===== src/rtl/int_ctrl_pkg.sv =====
// Shared definitions for the interrupt controller: source count, FSM
// encoding, register word offsets and command codes.
package int_ctrl_pkg;

    localparam int NSRC = 6;

    typedef enum logic [1:0] {
        IDLE = 2'd0,
        REQ  = 2'd1,
        SERV = 2'd2
    } state_t;

    // Word offsets within the device window (PrAddr[3:2])
    localparam logic [1:0] PEND = 2'd0;
    localparam logic [1:0] MASK = 2'd1;
    localparam logic [1:0] CMD  = 2'd2;
    localparam logic [1:0] CTRL = 2'd3;

    // Command codes written to CMD[1:0]
    localparam logic [1:0] CMD_ACK = 2'b01;
    localparam logic [1:0] CMD_EOI = 2'b10;

    // One-hot vector with only bit idx set
    function automatic logic [NSRC-1:0] onehot(input logic [2:0] idx);
        return NSRC'(1) << idx;
    endfunction

endpackage


===== src/rtl/int_ctrl_if.sv =====
// Bridge-side register bus of the interrupt controller. The bridge drives
// write enable, word address and write data; the controller returns read data.
interface int_ctrl_if;
    logic        we;
    logic [1:0]  addr;
    logic [31:0] wd;
    logic [31:0] rd;

    modport master (output we, output addr, output wd, input rd);
    modport slave  (input we, input addr, input wd, output rd);
endinterface


===== src/rtl/int_ctrl_prio_enc6.sv =====
// Six-input priority encoder: the lowest set index wins.
module prio_enc6
    import int_ctrl_pkg::*;
(
    input  logic [NSRC-1:0] req_i,
    output logic [2:0]      idx_o,
    output logic            vld_o
);

    // Scan from the top down so the lowest set bit overwrites last
    always_comb begin
        idx_o = '0;
        vld_o = 1'b0;
        for (int i = NSRC - 1; i >= 0; i--) begin
            if (req_i[i]) begin
                idx_o = 3'(i);
                vld_o = 1'b1;
            end
        end
    end

endmodule


===== src/rtl/int_ctrl.sv =====
// Programmable interrupt controller in front of CP0 HWInt. Latches, masks and
// prioritises six sources and presents one request at a time; the CPU claims
// it with ACK and retires it with EOI. Register reads have no side effects.
module int_ctrl
    import int_ctrl_pkg::*;
(
    input  logic            clk,
    input  logic            reset,
    input  logic [NSRC-1:0] src,
    int_ctrl_if.slave       bus,
    output logic [NSRC-1:0] hwint,
    output logic            irq
);

    logic [NSRC-1:0] pend_q, pend_d;
    logic [NSRC-1:0] prev_q;
    logic [NSRC-1:0] mask_q, mode_q;
    logic            en_q;
    logic [2:0]      vec_q, vec_d;
    state_t          state_q, state_d;

    logic            wr_pend, wr_mask, wr_cmd, wr_ctrl;
    logic            cmd_ack, cmd_eoi;
    logic [NSRC-1:0] elig;
    logic [NSRC-1:0] edge_set;
    logic [NSRC-1:0] w1c;
    logic [NSRC-1:0] ack_clr;
    logic [2:0]      enc_idx;
    logic            enc_vld;
    logic            unused_wd;

    assign wr_pend = bus.we && (bus.addr == PEND);
    assign wr_mask = bus.we && (bus.addr == MASK);
    assign wr_cmd  = bus.we && (bus.addr == CMD);
    assign wr_ctrl = bus.we && (bus.addr == CTRL);

    assign cmd_ack = wr_cmd && (bus.wd[1:0] == CMD_ACK);
    assign cmd_eoi = wr_cmd && (bus.wd[1:0] == CMD_EOI);

    // Write-data bits with no register behind them
    assign unused_wd = ^{bus.wd[31:14], bus.wd[7:6]};

    assign elig     = en_q ? (pend_q & mask_q) : '0;
    assign edge_set = src & ~prev_q;
    assign w1c      = wr_pend ? bus.wd[NSRC-1:0] : '0;
    // An ACK only retires the claimed source, and only while it is in REQ
    assign ack_clr  = (cmd_ack && (state_q == REQ)) ? onehot(vec_q) : '0;

    // Edge bits: hold, clear by W1C/ACK, and a fresh edge overrides any clear.
    // Level bits simply follow the source one cycle late.
    assign pend_d = (mode_q & ((pend_q & ~(w1c | ack_clr)) | edge_set))
                  | (~mode_q & src);

    prio_enc6 u_prio (
        .req_i (elig),
        .idx_o (enc_idx),
        .vld_o (enc_vld)
    );

    // Pending bits and the edge-detect history
    always_ff @(posedge clk) begin
        if (reset) begin
            pend_q <= '0;
            prev_q <= '0;
        end else begin
            pend_q <= pend_d;
            prev_q <= src;
        end
    end

    // Software-programmed configuration: mask, mode and global enable
    always_ff @(posedge clk) begin
        if (reset) begin
            mask_q <= '0;
            mode_q <= '0;
            en_q   <= 1'b0;
        end else begin
            if (wr_mask) begin
                mask_q <= bus.wd[5:0];
                mode_q <= bus.wd[13:8];
            end
            if (wr_ctrl) begin
                en_q <= bus.wd[0];
            end
        end
    end

    // FSM state and latched vector
    always_ff @(posedge clk) begin
        if (reset) begin
            state_q <= IDLE;
            vec_q   <= '0;
        end else begin
            state_q <= state_d;
            vec_q   <= vec_d;
        end
    end

    // Next-state logic; vec is frozen once a request is presented, and an
    // ACK takes precedence over a simultaneous withdrawal
    always_comb begin
        state_d = state_q;
        vec_d   = vec_q;
        case (state_q)
            IDLE: begin
                if (enc_vld) begin
                    vec_d   = enc_idx;
                    state_d = REQ;
                end
            end
            REQ: begin
                if (cmd_ack) begin
                    state_d = SERV;
                end else if (!elig[vec_q]) begin
                    state_d = IDLE;
                end
            end
            SERV: begin
                if (cmd_eoi) begin
                    state_d = IDLE;
                end
            end
            default: state_d = IDLE;
        endcase
    end

    assign hwint = (state_q == REQ) ? onehot(vec_q) : '0;
    assign irq   = |hwint;

    // Side-effect-free register read mux
    always_comb begin
        bus.rd = '0;
        case (bus.addr)
            PEND:    bus.rd = {26'b0, pend_q};
            MASK:    bus.rd = {18'b0, mode_q, 2'b0, mask_q};
            CMD:     bus.rd = {irq, (state_q == SERV), 27'b0, vec_q};
            CTRL:    bus.rd = {31'b0, en_q};
            default: bus.rd = '0;
        endcase
    end

endmodule


===== src/flat_wrapper.sv =====
// flat-port wrapper written by rule: the top's interface ports become plain ports
module int_ctrl_flat import int_ctrl_pkg::*;
  (clk, reset, src, hwint, irq, bus_we, bus_addr, bus_wd, bus_rd);
  int_ctrl_if bus_i ();
  input  logic clk;
  input  logic reset;
  input  logic [NSRC-1:0] src;
  output logic [NSRC-1:0] hwint;
  output logic irq;
  input wire logic [$bits(bus_i.we)-1:0] bus_we;
  input wire logic [$bits(bus_i.addr)-1:0] bus_addr;
  input wire logic [$bits(bus_i.wd)-1:0] bus_wd;
  output wire logic [$bits(bus_i.rd)-1:0] bus_rd;
  assign bus_i.we = bus_we;
  assign bus_i.addr = bus_addr;
  assign bus_i.wd = bus_wd;
  assign bus_rd = bus_i.rd;
  int_ctrl u_core (.clk(clk), .reset(reset), .src(src), .bus(bus_i), .hwint(hwint), .irq(irq));
endmodule

===== config.mk =====
export PLATFORM = ihp-sg13g2
export DESIGN_NAME = int_ctrl_flat
export DESIGN_NICKNAME = d
export VERILOG_FILES = /design/src/rtl/int_ctrl_pkg.sv /design/src/rtl/int_ctrl_if.sv /design/src/rtl/int_ctrl_prio_enc6.sv /design/src/rtl/int_ctrl.sv /design/src/flat_wrapper.sv
export SDC_FILE = /design/constraint.sdc
export NUM_CORES = 1
export LEC_CHECK = 0
export ABC_AREA = 1
export BUFFER_PORTS_ARGS = -buffer_cell sg13g2_buf_4
export CORE_MARGIN = 25
export CORE_UTILIZATION = 54
export DETAILED_ROUTE_END_ITERATION = 6
export PLACE_DENSITY = 0.95
export SYNTH_ARGS = -nofsm -noshare
export SYNTH_HDL_FRONTEND = slang
export SYNTH_SLANG_ARGS = --single-unit

===== constraint.sdc =====
create_clock -name clk -period 2.3 [get_ports clk]
set_input_delay 0.345 -clock clk [delete_from_list [all_inputs] [get_ports clk]]
set_output_delay 0.345 -clock clk [all_outputs]
set_load 0.02 [all_outputs]

==> flow_summary.toml, run 1 <==
[grt]
antenna_found_initial = 0
grt_max_degree = 9
grt_pass1_wl_um = 11860
grt_usage = 0.06702
grt.overflow.total = 0
grt_pass1_vias = 1792

[critical_path]
critPathLaunchType = "flop"
cp.required_ps = 1960
ff2ff_setup_slack_ps = 1110
critPathKind = "flop to primary output"
arrival_ps = 1080
critPathCaptureType = "primary output"
cpMaxStageDelayCell = "dfrbpq_1"
cpPeakStageDelay_ps = 250
critPathMaxFanout = 8
worstPathCellList = "nand2b_1 > nor3_1 > buf_4"

[yosys]
yosysSeqAreaShare = 0.4536
synth_warnings = 1
synthFlopType = "dfrbpq_1"
avgSynthCellArea_um2 = 13.01
synth_comb_area_leader = "simple AND/OR/NAND/NOR gates"
synth.largest_area_cell = "dfrbpq_1"
synth_compound_area_frac = 0.1326
synth_seq_cells = 30
muxShareOfSynthArea = 0
ys_types = 24
synth_simple_gate_area_frac = 0.2923
synthTopCellsByArea = "dfrbpq_1 (45%), nand2_1 (9.0%), nor2_1 (6.5%)"
netlist_instances = 249
synth_xor_area_frac = 0
netlist_area_um2 = 3241
synth_top_area_share = 0.4536

[finish]
nets = 377
fillers = 282
fin_util = 0.7244
final_area_um2 = 4206
diodes = 0
syn_to_final_growth_pct = 29.79
layout-drive-gt1-share = 0.1856

[drt]
avgViaCountPerCell = 5.299
drt_pass1_iterations = 4
post-route-drc-count = 0
dr.first_iter.drc_count = 141
drt-total-wl_um = 7767
wl_per_cell_um = 23.25
ant_nets = 0
dr_total_vias = 1770

[floorplan]
start_util = 0.5581
dieArea_um2 = 16250
die_w_um = 127.5
rows = 20
core_area_um2 = 5806
tapCellCount = 0
die_h_um = 127.5
ios = 82

[power]
leakage_nw = 125.0
peakVddDrop_uv = 2700
powerDensity_nw_per_um2 = 266.5
p_total_w = 0.001121

[clock_network]
cts_buffers = 9
cts_hold_buf = 0
htree_levels = 3
cts.repair.resized = 0
path_clk_slew_ps = 40
cts_sinks = 30
cts-root-buf = "buf_4"
cts_setup_buffers = 0
cts_buffer_depth = 2
cts_tree = "built"
insertion_delay_ps = 220

[worst_hold_path]
hold_class = "input port to flop"

[timing]
tightestPinTransition_ps = 284.7
hold_viol_final = 0
finalSetupViolations = 0
final.setup.tns_ps = 0
post-route-min-period_ps = 1424
period_share = 0.6191
worst_clock_skew_ps = 6.364
slew_viol_final = 0
timing.fmax_mhz = 702.3
slew_headroom = 0.8865
rsz0062_at_grt = "no"
drv_fanout = 0

[placed_design]
gp_congestion = 0.4990
io_buffers = 43
dp_hpwl_um = 6431
dpl_cell_area_um2 = 4064

[status]
status = "finished, final reports clean"

[job]
max-cap-violations = 0
## cell usage after synthesis, drive strengths merged (2+ instances only)
cell and number:
o21ai 17, nand2b 2, nor2b 13, nand2 42, nor3 11, nand3 13, a21oi 22, nor2 33
inv 32, a22oi 7, dfrbpq 30, buf 23
## area by class of cell
| type | instances | area [µm²] | area share |
|---|---|---|---|
| clock buffer | 9 | 130.6 | 0.03106 |
| clock inverter | 2 | 10.89 | 0.002588 |
| inverter | 32 | 186.9 | 0.04443 |
| multi-input combinational | 162 | 1377 | 0.3274 |
| sequential | 30 | 1470 | 0.3494 |
| tie | 48 | 348.4 | 0.08283 |
| timing repair buffer | 51 | 682.2 | 0.1622 |
## metal layers
| metal | GRT usage | vias up | wire (µm) |
|---|---|---|---|
| Metal5 | 0 | - | 3 |
| Metal2 | 0.1850 | 747 | 4387 |
| Metal4 | 0.009310 | 4 | 560 |
| Metal3 | 0.08695 | 88 | 2815 |
| Metal1 | - | 931 | - |
## worst max-delay path, delay by kind of cell, from the launching register on
kind / cells / cell delay (ps)
buf+inv: 1 / 190
simple gates: 2 / 430
flops: 1 / 250
## cell usage in the layout, fill, tap and decap left out, types with 2 or more instances in the layout
| cell type | count |
|---|---|
| buf_4 | 52 |
| nand2_1 | 40 |
| inv_1 | 31 |
| dfrbpq_1 | 30 |
| tiehi | 30 |
| nor2_1 | 29 |
| a21oi_1 | 22 |
| tielo | 18 |
| o21ai_1 | 17 |
| nor2b_1 | 13 |
| nand3_1 | 13 |
| nor3_1 | 10 |
| buf_1 | 8 |
| a22oi_1 | 7 |
| nor2_2 | 4 |
| nand2_2 | 2 |
| nand2b_1 | 2 |
| inv_4 | 2 |
## worst paths after layout
check             cells past startpoint                     startpoint                       endpoint
setup / recovery                      3   u_core.vec_q[1]$_SDFFE_PP0P_                       hwint[5]
hold / removal                        2                          reset    u_core.prev_q[1]$_SDFF_PP0_
hold reg to reg                       2  u_core.mask_q[3]$_SDFFE_PP0P_  u_core.mask_q[3]$_SDFFE_PP0P_
setup reg to reg                      7       u_core.en_q$_SDFFE_PP0P_   u_core.vec_q[0]$_SDFFE_PP0P_
## state kept, by name, summed over array words and instances, names as in the netlist
| register | cells |
|---|---|
| u_core.mask_q | 6 |
| u_core.state_q | 2 |
| u_core.en_q | 1 |
| u_core.pend_q | 6 |
| u_core.mode_q | 6 |
| u_core.prev_q | 6 |
| u_core.vec_q | 3 |
## through the flow
| step | std cells | worst slack (ps) | hold slack (ps) |
|---|---|---|---|
| 2_1_floorplan | 295 | 1230 | 306.7 |
| 3_3_place_gp | 323 | 769.4 | 333.2 |
| 3_5_place_dp | 323 | 715.9 | 338.1 |
| 4_1_cts | 334 | 879.7 | 265.4 |
| 5_1_grt | 334 | 794.4 | 255.0 |
| 6_report | 334 | 876.1 | 270.4 |
## cells by family (layout without fill, tap and decap cells)
group,after synthesis,after routing
buf+inv,55,94
compound gates,46,46
flops,30,30
other cells,2,48
simple gates,116,116
## power breakdown
part           internal [W]  switching, W  total (W)
Combinational     0.0000417     0.0000626   0.000104
Sequential         0.000731     0.0000117   0.000742
Clock              0.000145      0.000128   0.000274
Total              0.000918      0.000203    0.00112
(Power assumes the default switching activity.)
==> inputs of run 2 (changes only) <==
- ABC_AREA: 1 -> 0
- CORE_UTILIZATION: 54 -> 50
- PLACE_DENSITY: 0.95 -> 0.93
- clock period: 2.3 -> 1.45 ns (I/O delays scaled with it)
==> flow_summary.toml, run 2 <==
[yosys]
synth_simple_gate_area_frac = 0.3009
netlist_instances = 222
synthFlopType = "dfrbpq_1"
synth_xor_area_frac = 0
synth.largest_area_cell = "dfrbpq_1"
netlist_area_um2 = 3317
muxShareOfSynthArea = 0.03939
avgSynthCellArea_um2 = 14.94
synth_warnings = 1
synth_comb_area_leader = "simple AND/OR/NAND/NOR gates"
yosysSeqAreaShare = 0.4431
yosysMostFrequentCell = "nand2_1"
synthTopCellsByArea = "dfrbpq_1 (44%), nand2_1 (8.3%), a21oi_1 (5.7%)"
ys_types = 31
synth_top_area_share = 0.4431
ys_top_cells_by_count = "nand2_1 (38), dfrbpq_1 (30), buf_1 (23)"
synth_compound_area_frac = 0.1329
synth_seq_cells = 30

[timing]
finalSetupViolations = 0
fin_worst_hold_slack_ps = 164.3
timing.fmax_mhz = 770.7
slew_headroom = 0.8943
tightestPinTransition_ps = 265.0
setup_ws_ps = 152.5
drv_fanout = 0
final.setup.tns_ps = 0
slew_viol_final = 0
post-route-min-period_ps = 1297
period_share = 0.8948
worst_clock_skew_ps = 5.953
hold_viol_final = 0
rsz0062_at_grt = "no"

[grt]
grt.overflow.total = 0
antenna_found_initial = 0
grt_usage = 0.05960
grt_pass1_wl_um = 11330
grt_pass1_vias = 1671
grt_max_degree = 9

[clock_network]
cts_sinks = 30
cts_buffers = 9
cts-root-buf = "buf_4"
cts_tree = "built"
insertion_delay_ps = 220
cts_buffer_depth = 2
htree_levels = 3
cts_setup_buffers = 0
path_clk_slew_ps = 30

[placed_design]
gp_congestion = 0.5176
dp_hpwl_um = 6204
dp_slack_ps = 287.5
io_buffers = 43

[status]
status = "finished, final reports clean"

[critical_path]
arrival_ps = 1080
critPathMaxFanout = 7
worstPathCellList = "nand2b_2 > nor2_1 > and2_1 > and2_1 > buf_4"
cpMostUsedCell = "and2_1"
cp.required_ps = 1230
critPathCaptureType = "primary output"
cpMaxStageDelayCell = "dfrbpq_1"
cpPeakStageDelay_ps = 190
critPathLaunchType = "flop"
critPathKind = "flop to primary output"

[drt]
dr.first_iter.drc_count = 77
ant_nets = 0
post-route-drc-count = 0
wl_per_cell_um = 24.34
avgViaCountPerCell = 5.392
drt-total-wl_um = 7449
drt_pass1_iterations = 4
dr_total_vias = 1650

[floorplan]
tapCellCount = 0
start_util = 0.5181
die_h_um = 131.4
die_w_um = 131.4
dieArea_um2 = 17280
ios = 82
rows = 21
core_area_um2 = 6401

[power]
leakage_nw = 153.9
powerDensity_nw_per_um2 = 407.4
peakVddDrop_uv = 2804

[job]
max-cap-violations = 0

[finish]
diodes = 0
layout-drive-gt1-share = 0.2092
syn_to_final_growth_pct = 29.16
layout_common_cells = "buf_4 (52), nand2_1 (38), dfrbpq_1 (30), tiehi (30)"
layout.cells.most_common = "buf_4"
nets = 349
fin_util = 0.6692

[worst_hold_path]
hold_class = "input port to flop"
==> run 2: cell type report <==
cell class              count  area, µm²
fillers                   340       2117
multi-input cells         159       1577
flip-flops and latches     30       1470
repair buffers             53      714.9
tie cells                  48      348.4
clock buffers               9      130.6
inverters                   5      32.66
clock inverters             2      10.89
==> run 2: layer usage <==
metal,up-vias,track usage,wire (µm)
Metal1,883,-,-
Metal2,718,0.1559,4101
Metal3,47,0.09013,3047
Metal4,2,0,293
Metal5,-,0,8
==> run 2: report_power, final <==
group | switching, W | internal, W | total (W)
combinational | 0.0000878 | 0.0000699 | 0.000158
clock | 0.000193 | 0.000230 | 0.000424
sequential | 0.0000134 | 0.00115 | 0.00116
total | 0.000294 | 0.00145 | 0.00175
==> run 2: cells by family after synthesis <==
family                 count (synthesis)
other                                  2
and+or+nand+nor                      112
DFF                                   30
muxes                                  5
buffers and inverters                 31
AOI/OAI and AO/OA                     42
==> run 2: what timing repair did <==
action / CTS / global route
gates resized for setup: 0 / 1
hold buffers: 0 / 0
endpoints found under the setup margin: 0 / 2
==> run 2: final timing paths <==
check | to | cells after the start | slack (ps) | from
min reg2reg | u_core.mask_q[0]$_SDFFE_PP0P_ | 2 | 310 | u_core.mask_q[0]$_SDFFE_PP0P_
min | u_core.prev_q[0]$_SDFF_PP0_ | 2 | 160 | reset
max | hwint[2] | 5 | 150 | u_core.state_q[1]$_SDFFE_PP0P_
max reg2reg | u_core.state_q[0]$_SDFFE_PP0P_ | 5 | 370 | u_core.vec_q[0]$_SDFFE_PP0P_
==> run 2: critical path, delay by kind of cell (launching register included) <==
kind / cells / cell delay, ps
buffers and inverters: 1 / 100
flip-flops: 1 / 190
AND/OR/NAND/NOR: 4 / 570
==> run 2: through the flow <==
stage,cells,power (W),instance area [µm²]
global route,306,0.001806,4284
global placement,295,0.001324,4135
detailed placement,295,0.001329,4135
finish,306,0.001745,4284
floorplan,268,0.001271,3651
CTS,306,0.001744,4277
